--- src/rtl/mem_pkg.sv ---
// Shared definitions for the port-B memory arbiter: default widths,
// arbitration-mode codes and the requester-ID encoding.
package mem_pkg;

  localparam int DEF_ADDR_W = 8;
  localparam int DEF_DATA_W = 8;

  localparam int ARB_RR    = 0;
  localparam int ARB_FIXED = 1;

  typedef enum logic {
    REQ_CPU = 1'b0,
    REQ_LDR = 1'b1
  } req_id_e;

endpackage

--- src/rtl/mem_arb_grant.sv ---
// Combinational grant select for two requesters: round-robin on last_grant,
// or fixed priority to requester 0 unless the starvation flag is raised.
module mem_arb_grant
  import mem_pkg::*;
(
  input  logic    valid0,
  input  logic    valid1,
  input  req_id_e last_grant,
  input  logic    fixed_mode,
  input  logic    starve,
  output logic    gnt0,
  output logic    gnt1
);

  // Pick at most one winner from the current valids.
  always_comb begin
    gnt0 = 1'b0;
    gnt1 = 1'b0;
    case ({valid1, valid0})
      2'b01: gnt0 = 1'b1;
      2'b10: gnt1 = 1'b1;
      2'b11: begin
        if (fixed_mode) begin
          if (starve) begin
            gnt1 = 1'b1;
          end else begin
            gnt0 = 1'b1;
          end
        end else begin
          if (last_grant == REQ_CPU) begin
            gnt1 = 1'b1;
          end else begin
            gnt0 = 1'b1;
          end
        end
      end
      default: begin
        gnt0 = 1'b0;
        gnt1 = 1'b0;
      end
    endcase
  end

endmodule

--- src/rtl/mem_port_arbiter.sv ---
// Shares memory data port B between the CPU load/store stage and the loader/DMA,
// returning registered read data to the issuing requester one cycle later.
module mem_port_arbiter
  import mem_pkg::*;
#(
  parameter int ADDR_W   = DEF_ADDR_W,
  parameter int DATA_W   = DEF_DATA_W,
  parameter int ARB_MODE = ARB_RR,
  parameter int MAX_WAIT = 4
) (
  input  logic              clk,
  input  logic              rst,
  input  logic              r0_valid,
  input  logic              r0_we,
  input  logic [ADDR_W-1:0] r0_addr,
  input  logic [DATA_W-1:0] r0_wdata,
  output logic              r0_ready,
  output logic              r0_rvalid,
  output logic [DATA_W-1:0] r0_rdata,
  input  logic              r1_valid,
  input  logic              r1_we,
  input  logic [ADDR_W-1:0] r1_addr,
  input  logic [DATA_W-1:0] r1_wdata,
  output logic              r1_ready,
  output logic              r1_rvalid,
  output logic [DATA_W-1:0] r1_rdata,
  output logic              mem_we_b,
  output logic [ADDR_W-1:0] mem_addr_b,
  output logic [DATA_W-1:0] mem_wdata_b,
  input  logic [DATA_W-1:0] mem_rdata_b
);

  localparam logic [3:0] MAX_WAIT_C = 4'(MAX_WAIT);
  localparam logic       FIXED_C    = (ARB_MODE == ARB_FIXED);

  req_id_e           last_grant_q, last_grant_d;
  logic              rd_pend_q, rd_pend_d;
  req_id_e           rd_owner_q, rd_owner_d;
  logic [3:0]        wait_cnt_q, wait_cnt_d;
  logic [DATA_W-1:0] rdata0_q, rdata0_d;
  logic [DATA_W-1:0] rdata1_q, rdata1_d;

  logic gnt0, gnt1, starve, acc0, acc1, rvalid0, rvalid1;

  assign starve = FIXED_C && (wait_cnt_q == MAX_WAIT_C);

  mem_arb_grant u_grant (
    .valid0     (r0_valid),
    .valid1     (r1_valid),
    .last_grant (last_grant_q),
    .fixed_mode (FIXED_C),
    .starve     (starve),
    .gnt0       (gnt0),
    .gnt1       (gnt1)
  );

  // Grants, memory drive and read return; everything is forced low during reset.
  always_comb begin
    acc0        = gnt0 & ~rst;
    acc1        = gnt1 & ~rst;
    rvalid0     = rd_pend_q & (rd_owner_q == REQ_CPU) & ~rst;
    rvalid1     = rd_pend_q & (rd_owner_q == REQ_LDR) & ~rst;
    r0_ready    = acc0;
    r1_ready    = acc1;
    r0_rvalid   = rvalid0;
    r1_rvalid   = rvalid1;
    mem_we_b    = 1'b0;
    mem_addr_b  = {ADDR_W{1'b0}};
    mem_wdata_b = {DATA_W{1'b0}};
    if (acc0) begin
      mem_we_b    = r0_we;
      mem_addr_b  = r0_addr;
      mem_wdata_b = r0_wdata;
    end else if (acc1) begin
      mem_we_b    = r1_we;
      mem_addr_b  = r1_addr;
      mem_wdata_b = r1_wdata;
    end else begin
      mem_we_b    = 1'b0;
    end
    if (rst) begin
      r0_rdata = {DATA_W{1'b0}};
      r1_rdata = {DATA_W{1'b0}};
    end else begin
      r0_rdata = rvalid0 ? mem_rdata_b : rdata0_q;
      r1_rdata = rvalid1 ? mem_rdata_b : rdata1_q;
    end
  end

  // Next-state for arbitration history, read tracking and starvation counter.
  always_comb begin
    last_grant_d = last_grant_q;
    rd_owner_d   = rd_owner_q;
    rd_pend_d    = (acc0 & ~r0_we) | (acc1 & ~r1_we);
    wait_cnt_d   = wait_cnt_q;
    rdata0_d     = rvalid0 ? mem_rdata_b : rdata0_q;
    rdata1_d     = rvalid1 ? mem_rdata_b : rdata1_q;
    if (acc0) begin
      last_grant_d = REQ_CPU;
      rd_owner_d   = REQ_CPU;
    end else if (acc1) begin
      last_grant_d = REQ_LDR;
      rd_owner_d   = REQ_LDR;
    end else begin
      last_grant_d = last_grant_q;
    end
    // r1 stalls accumulate only while it keeps asking and losing
    if (!r1_valid || acc1) begin
      wait_cnt_d = 4'd0;
    end else if (wait_cnt_q < MAX_WAIT_C) begin
      wait_cnt_d = wait_cnt_q + 4'd1;
    end else begin
      wait_cnt_d = wait_cnt_q;
    end
  end

  // State registers with synchronous reset.
  always_ff @(posedge clk) begin
    if (rst) begin
      last_grant_q <= REQ_CPU;
      rd_pend_q    <= 1'b0;
      rd_owner_q   <= REQ_CPU;
      wait_cnt_q   <= 4'd0;
      rdata0_q     <= {DATA_W{1'b0}};
      rdata1_q     <= {DATA_W{1'b0}};
    end else begin
      last_grant_q <= last_grant_d;
      rd_pend_q    <= rd_pend_d;
      rd_owner_q   <= rd_owner_d;
      wait_cnt_q   <= wait_cnt_d;
      rdata0_q     <= rdata0_d;
      rdata1_q     <= rdata1_d;
    end
  end

endmodule

--- config.mk ---
export PLATFORM = ihp-sg13g2
export DESIGN_NAME = mem_port_arbiter
export DESIGN_NICKNAME = d
export VERILOG_FILES = /design/src/rtl/mem_pkg.sv /design/src/rtl/mem_arb_grant.sv /design/src/rtl/mem_port_arbiter.sv
export SDC_FILE = /design/constraint.sdc
export NUM_CORES = 1
export LEC_CHECK = 0
export ABC_AREA = 1
export ABC_CLOCK_PERIOD_IN_PS = 1300
export BUFFER_PORTS_ARGS = -buffer_cell sg13g2_buf_2
export CORE_MARGIN = 25
export CORE_UTILIZATION = 30
export DETAILED_ROUTE_END_ITERATION = 10
export PLACE_DENSITY_LB_ADDON = 0.05
export REMOVE_ABC_BUFFERS = 1
export SLEW_MARGIN = 5
export SYNTH_ARGS = -nofsm -noshare
export SYNTH_HDL_FRONTEND = slang
export SYNTH_HIERARCHICAL = 1
export SYNTH_SLANG_ARGS = --single-unit
export TNS_END_PERCENT = 10
--- constraint.sdc ---
create_clock -name clk -period 1.3 [get_ports clk]
set_input_delay 0.26 -clock clk [delete_from_list [all_inputs] [get_ports clk]]
set_output_delay 0.26 -clock clk [all_outputs]
set_load 0.02 [all_outputs]
==> results of run 1 <==
## final cells by class
type	instances	share of cell area [%]
Clock buffer	5	2.08
Clock inverter	2	0.312
Inverter	11	1.87
Multi-Input combinational cell	130	33.3
Sequential cell	18	25.3
Tie cell	21	4.37
Timing Repair Buffer	103	32.7
## cells by family (layout without fill, tap and decap cells)
family,Yosys count,in the layout,share of synthesized area [%]
and+or+nand+nor,128,128,49.1
buffers and inverters,19,121,9.66
DFF,18,18,39.8
other,2,21,0.655
AOI/OAI and AO/OA,2,2,0.819
## power breakdown
part           internal [W]  total (W)  switching (W)
clock network      0.000146   0.000275       0.000129
registers          0.000772   0.000776     0.00000329
logic              0.000135   0.000265       0.000131
total               0.00105    0.00132       0.000263
## registers in the layout, summed over array words and instances (netlist names)
signal / flops
rdata1_q: 8
rdata0_q: 8
last_grant_q: 1
rd_pend_q: 1
## worst max-delay path, stage by stage, from the launching register on
cell and delay, ns:
dfrbpq_2 0.19, nand2_2 0.03, nand3_1 0.10, a21oi_2 0.11
inv_2 0.04, nor3_2 0.14, buf_2 0.14, nand2_1 0.07
nand2_2 0.05, buf_8 0.08
## layout by cell type, fill, tap and decap left out
cell and n:
buf_1 8, nand2_2 34, tielo 3, nor3_2 1, o21ai_1 1, dfrbpq_2 1
dfrbpq_1 17, nand2b_1 1, nand2_1 52, inv_2 3, a21oi_2 1, nor2_2 2
nor2_1 1, inv_1 10, and2_2 1, nand3_1 19, buf_8 15, buf_4 6
tiehi 18, nor3_1 1, buf_2 79, nor2b_1 16
## per-layer routing
layer | global-route usage, % | wire, um
Metal2 | 11.9 | 4020
Metal3 | 7.16 | 2500
Metal4 | 0 | 24
Metal5 | 0 | 0
## through the flow
stage	util (%)	cell area (um^2)	std cells	setup WS, ns
4_1_cts	45.1	3210	289	-0.105
3_5_place_dp	43.7	3110	282	-0.00873
6_report	49.1	3490	290	-0.0889
2_1_floorplan	-	2200	180	-0.0493
3_3_place_gp	43.7	3110	282	0.0231
5_1_grt	49.1	3490	290	-0.183
## how the worst max path moves through the flow
stage / start / endpoint / cells past startpoint
global route: last_grant_q / mem_we_b / 9
detailed placement: r1_valid / mem_addr_b[0] / 9
floorplan: last_grant_q / mem_addr_b[7] / 7
global placement: r1_valid / mem_wdata_b[0] / 9
finish: last_grant_q / mem_addr_b[4] / 9
CTS: last_grant_q / mem_addr_b[0] / 9
## timing repair
action                                  4_1_cts  5_1_grt
gates resized for setup                       5       38
setup buffers                                 0        1
endpoints found under the setup margin       25       35
cloned                                        0        0
pin swaps                                     0        5
==> results.toml, run 1 <==
[outcome]
status = "finished with violations"
violations = "negative setup slack"

[global_route]
antenna_found_initial = 0
gr-usage-all-layers_pct = 4.62
overflow = 0
grt_pass1_wl_um = 9060
grt_max_degree = 9
grt_pass1_vias = 1357

[clock_tree]
hold_buffers = 0
clk_latency_ns = 0.18
cts.sinks = 18
htree_num_levels = 2
cts_buffers = 5
cts_tree = "done"
ctsRootBufferMaster = "buf_4"
clock_path_buffers = 2
clk_pin_slew_ns = 0.04

[placement]
dpl.hpwl_um = 5580
gp_congestion = 0.539
io_buffer_count = 82

[critical_path]
ff2ff_path_depth = 8
critPathLaunchType = "flop"
arrival_ns = 1.13
worstSetupPathType = "reg2out"
rrSetupSlack_ns = 0.36
crit_required_ns = 1.04
critPathCaptureType = "output pin"
critPathMaxFanout = 5
reg2reg_from = "last_grant_q"
r2r_end = "rd_pend_q"

[logic_synthesis]
yosysWarnings = 4
syn_area_um2 = 2220
syn_area_per_cell_um2 = 13.1
ys_top_cells_by_area = "dfrbpq_1 (40%), nand2_1 (22%), nand2_2 (9.8%)"
synth_cell_type_count = 21
ys_seq_area_share_pct = 39.8
yosys-top-cells-count = "nand2_1 (66), nand2_2 (20), nand3_1 (19)"
synth_ff_type = "dfrbpq_1"
synth_cells = 169
ys_ff_latch = 18
synth.most_common_cell = "nand2_1"
synth_top_area_share_pct = 39.8
yosysTopAreaCell = "dfrbpq_1"

[flow_run]
drv_cap = 0

[cells_and_area]
multi_input_area_um2 = 1160
seq_area_um2 = 884
drive_gt1_share_pct = 49.3
nFillCells = 453
synthToLayoutAreaGrowth_pct = 57.6
nets = 336
antenna_cells = 0

[power]
ir_drop_v = 0.00418
powerDensity_nw_per_um2 = 377
p_total_w = 0.00132
total_leakage_power_nw = 247

[sta]
skew_ns = 0.00325
fmax_ghz = 0.720
drv_slew = 0
holdWs_ns = 0.227
finalSetupTns_ns = -1.03
rsz0062_at_grt = "true"
post-route-period-util_pct = 107
slew_headroom_pct = 93.8
final-setup-viol-count = 17
worstMarginPinSlew_ns = 0.155
fin_ws_ns = -0.0889
hold_violations = 0
drv_fanout = 0
post-route-min-period_ns = 1.39

[floorplanning]
initial_core_util_pct = 31.2
rows = 22
die_y_um = 136
fp.dieW_um = 136
io_pins = 83
die_area_um2 = 18500
taps = 0
fp.coreArea_um2 = 7110

[hold_path]
hold_start = "r1_we"
hold_path_depth = 2
holdPathEnd = "rd_pend_q"
hold_path_class = "in2reg"

[detailed_routing]
via_count = 1289
drcViolationCount = 0
firstDrtPassIters = 4
via_per_inst = 4.44
wl_per_cell_um = 22.6
ant_nets = 0
wirelength_um = 6550
drt-initial-drc-count = 44
No activity file was read; power rests on OpenSTA's default activity.
==> run 2, diff against run 1 <==
SYNTH_HIERARCHICAL = not set   (was 1)
==> results.toml, run 2 <==
[outcome]
status = "finished clean"

[placement]
gp_congestion = 0.518
postPlaceCellArea_um2 = 2980
dpl.hpwl_um = 5510
io_buffer_count = 82
dp_cells = 265

[sta]
rsz0062_at_grt = "true"
fmax_ghz = 0.824
hold_violations = 0
drv_slew = 0
drv_fanout = 0
worstMarginPinSlew_ns = 0.170
post-route-min-period_ns = 1.21
skew_ns = 0.00737
post-route-period-util_pct = 93.3
holdWs_ns = 0.262
slew_headroom_pct = 93.2
final-setup-viol-count = 0
finalSetupTns_ns = 0

[cells_and_area]
design_area_um2 = 3110
final_common_cell = "buf_2"
antenna_cells = 0
final_cell_mix = "buf_2 (87), nand3_1 (52), nand2_1 (42)"
nFillCells = 445
finalCoreUtilization_pct = 47.5
stdcell_count = 272
nets = 318
reg.largest.list = "rdata0_q (8), rdata1_q (8)"
drive_gt1_share_pct = 39.3
synthToLayoutAreaGrowth_pct = 49.7

[logic_synthesis]
syn_area_per_cell_um2 = 13.2
syn_area_um2 = 2080
synth.most_common_cell = "nand3_1"
ys_top_cells_by_area = "dfrbpq_1 (42%), nand3_1 (23%), nand2_1 (15%)"
synth_ff_type = "dfrbpq_1"
ys_seq_area_share_pct = 42.4
synth_cell_type_count = 15
ys_ff_latch = 18
synth_cells = 157
yosys-top-cells-count = "nand3_1 (52), nand2_1 (43), dfrbpq_1 (18)"
yosysWarnings = 1
synth_top_area_share_pct = 42.4
yosysTopAreaCell = "dfrbpq_1"

[power]
internal_power_w = 0.00103
powerDensity_nw_per_um2 = 417
total_leakage_power_nw = 225
switching_share_pct = 20.9
pwr-share-comb_pct = 18.2
p_seq_share_pct = 60.4
p_sw_w = 0.000272
ir_drop_v = 0.00310
p_clk_share_pct = 21.4

[critical_path]
r2r_end = "rdata1_q[6]"
crit_required_ns = 1.04
critical-path-top-delay-family = "buffers and inverters"
reg2reg_from = "rd_owner_q"
path_cells = "buf_2, nand2_2, buf_4, nand2_1, a21oi_1, buf_2"
slowest_delay_ns = 0.23
arrival_ns = 0.95
critPathCaptureType = "output pin"
critPathMaxFanout = 8
critPathLaunchType = "flop"
worstSetupPathType = "reg2out"
ff2ff_path_depth = 5
rrSetupSlack_ns = 0.52
crit_buf_inv = 3
path_common_cell = "buf_2"
critPathSlowestCell = "dfrbpq_2"

[clock_tree]
clk_pin_slew_ns = 0.04
cts_tree = "done"
htree_num_levels = 2
hold_buffers = 0
cts_buffers = 5
ctsRootBufferMaster = "buf_4"
cts.sinks = 18
clock_path_buffers = 2
postCtsSetupBuffers = 0
clk_latency_ns = 0.19

[global_route]
antenna_found_initial = 0
grt_max_degree = 9
grt_pass1_wl_um = 9190
overflow = 0
grt_pass1_vias = 1317
gr-usage-all-layers_pct = 4.85

[detailed_routing]
wl_per_cell_um = 23.5
via_per_inst = 4.68
drt-initial-drc-count = 59
wirelength_um = 6400
ant_nets = 0
wl_metal2_um = 3790
via_count = 1274
highest-signal-layer = "Metal4"
drcViolationCount = 0
wl_metal3_um = 2560
firstDrtPassIters = 4
metal4_length_um = 52

[hold_path]
hold_path_class = "in2reg"
hold_path_depth = 2
hold_start = "rst"
holdPathEnd = "rd_owner_q"

[floorplanning]
die_y_um = 133
fp.dieW_um = 133
fp.coreArea_um2 = 6550
rows = 21
io_pins = 83
initial_core_util_pct = 31.7
taps = 0
die_area_um2 = 17700

[flow_run]
drv_cap = 0
[run 2: changes by cell type after synthesis, moves of 3 or more]
cell,before,now
nand3_1,19,52
inv_2,3,0
buf_8,3,0
nor2b_1,16,8
nand2_2,20,3
buf_2,2,5
a21oi_1,1,8
nand2_1,66,43
[run 2: cell families (layout without fill, tap and decap cells)]
group | count (synthesis) | after routing | synth area share (%)
AO/OA/AOI/OAI | 9 | 9 | 3.93
buffers and inverters | 16 | 114 | 7.34
flip-flops | 18 | 18 | 42.4
other | 1 | 18 | 0.349
AND/OR/NAND/NOR | 113 | 113 | 45.9
[run 2: routing by layer]
layer   vias up  track usage [%]
Metal4        0                0
Metal3        6             7.30
Metal1      747                -
Metal5        -                0
Metal2      521             12.7
[run 2: cell type report]
class	count	area, um^2	area share [%]
Tie cell	18	131	4.20
Timing Repair Buffer	101	922	29.6
Inverter	6	32.7	1.05
Sequential cell	18	885	28.5
Clock inverter	2	10.9	0.350
Multi-Input combinational cell	122	1060	34.0
Clock buffer	5	72.6	2.33
[run 2: what timing repair did]
| action | CTS | global route |
|---|---|---|
| endpoints found under the setup margin | 14 | 18 |
| hold endpoints to repair | 0 | 0 |
| gates resized for setup | 3 | 9 |
[run 2: power by group through the flow]
stage	Sequential (W)	Combinational [W]	Clock (W)
after detailed placement	0.000791	0.000234	0
after global placement	0.000790	0.000235	0
after global routing	0.000784	0.000260	0.000311
final	0.000784	0.000235	0.000278
after floorplan	0.000793	0.000100	0
after CTS	0.000783	0.000235	0.000285
[run 2: worst max path at each step]
stage	slack [ns]	cells after the start	from	end
global placement	0.13	6	r0_valid	mem_wdata_b[4]
global route	0.0003	6	rd_owner_q	r1_rdata[0]
finish	0.09	6	rd_owner_q	r1_rdata[6]
detailed placement	0.14	6	r0_valid	mem_addr_b[6]
CTS	0.005	5	rd_pend_q	r0_rdata[7]
floorplan	0.16	3	rd_owner_q	mem_addr_b[0]
[run 2: metrics by stage]
step | total power, W | worst slack [ns]
2_1_floorplan | 0.000893 | 0.159
3_3_place_gp | 0.00103 | 0.133
3_5_place_dp | 0.00102 | 0.141
4_1_cts | 0.00130 | 0.00497
5_1_grt | 0.00136 | 0.000301
6_report | 0.00130 | 0.0870
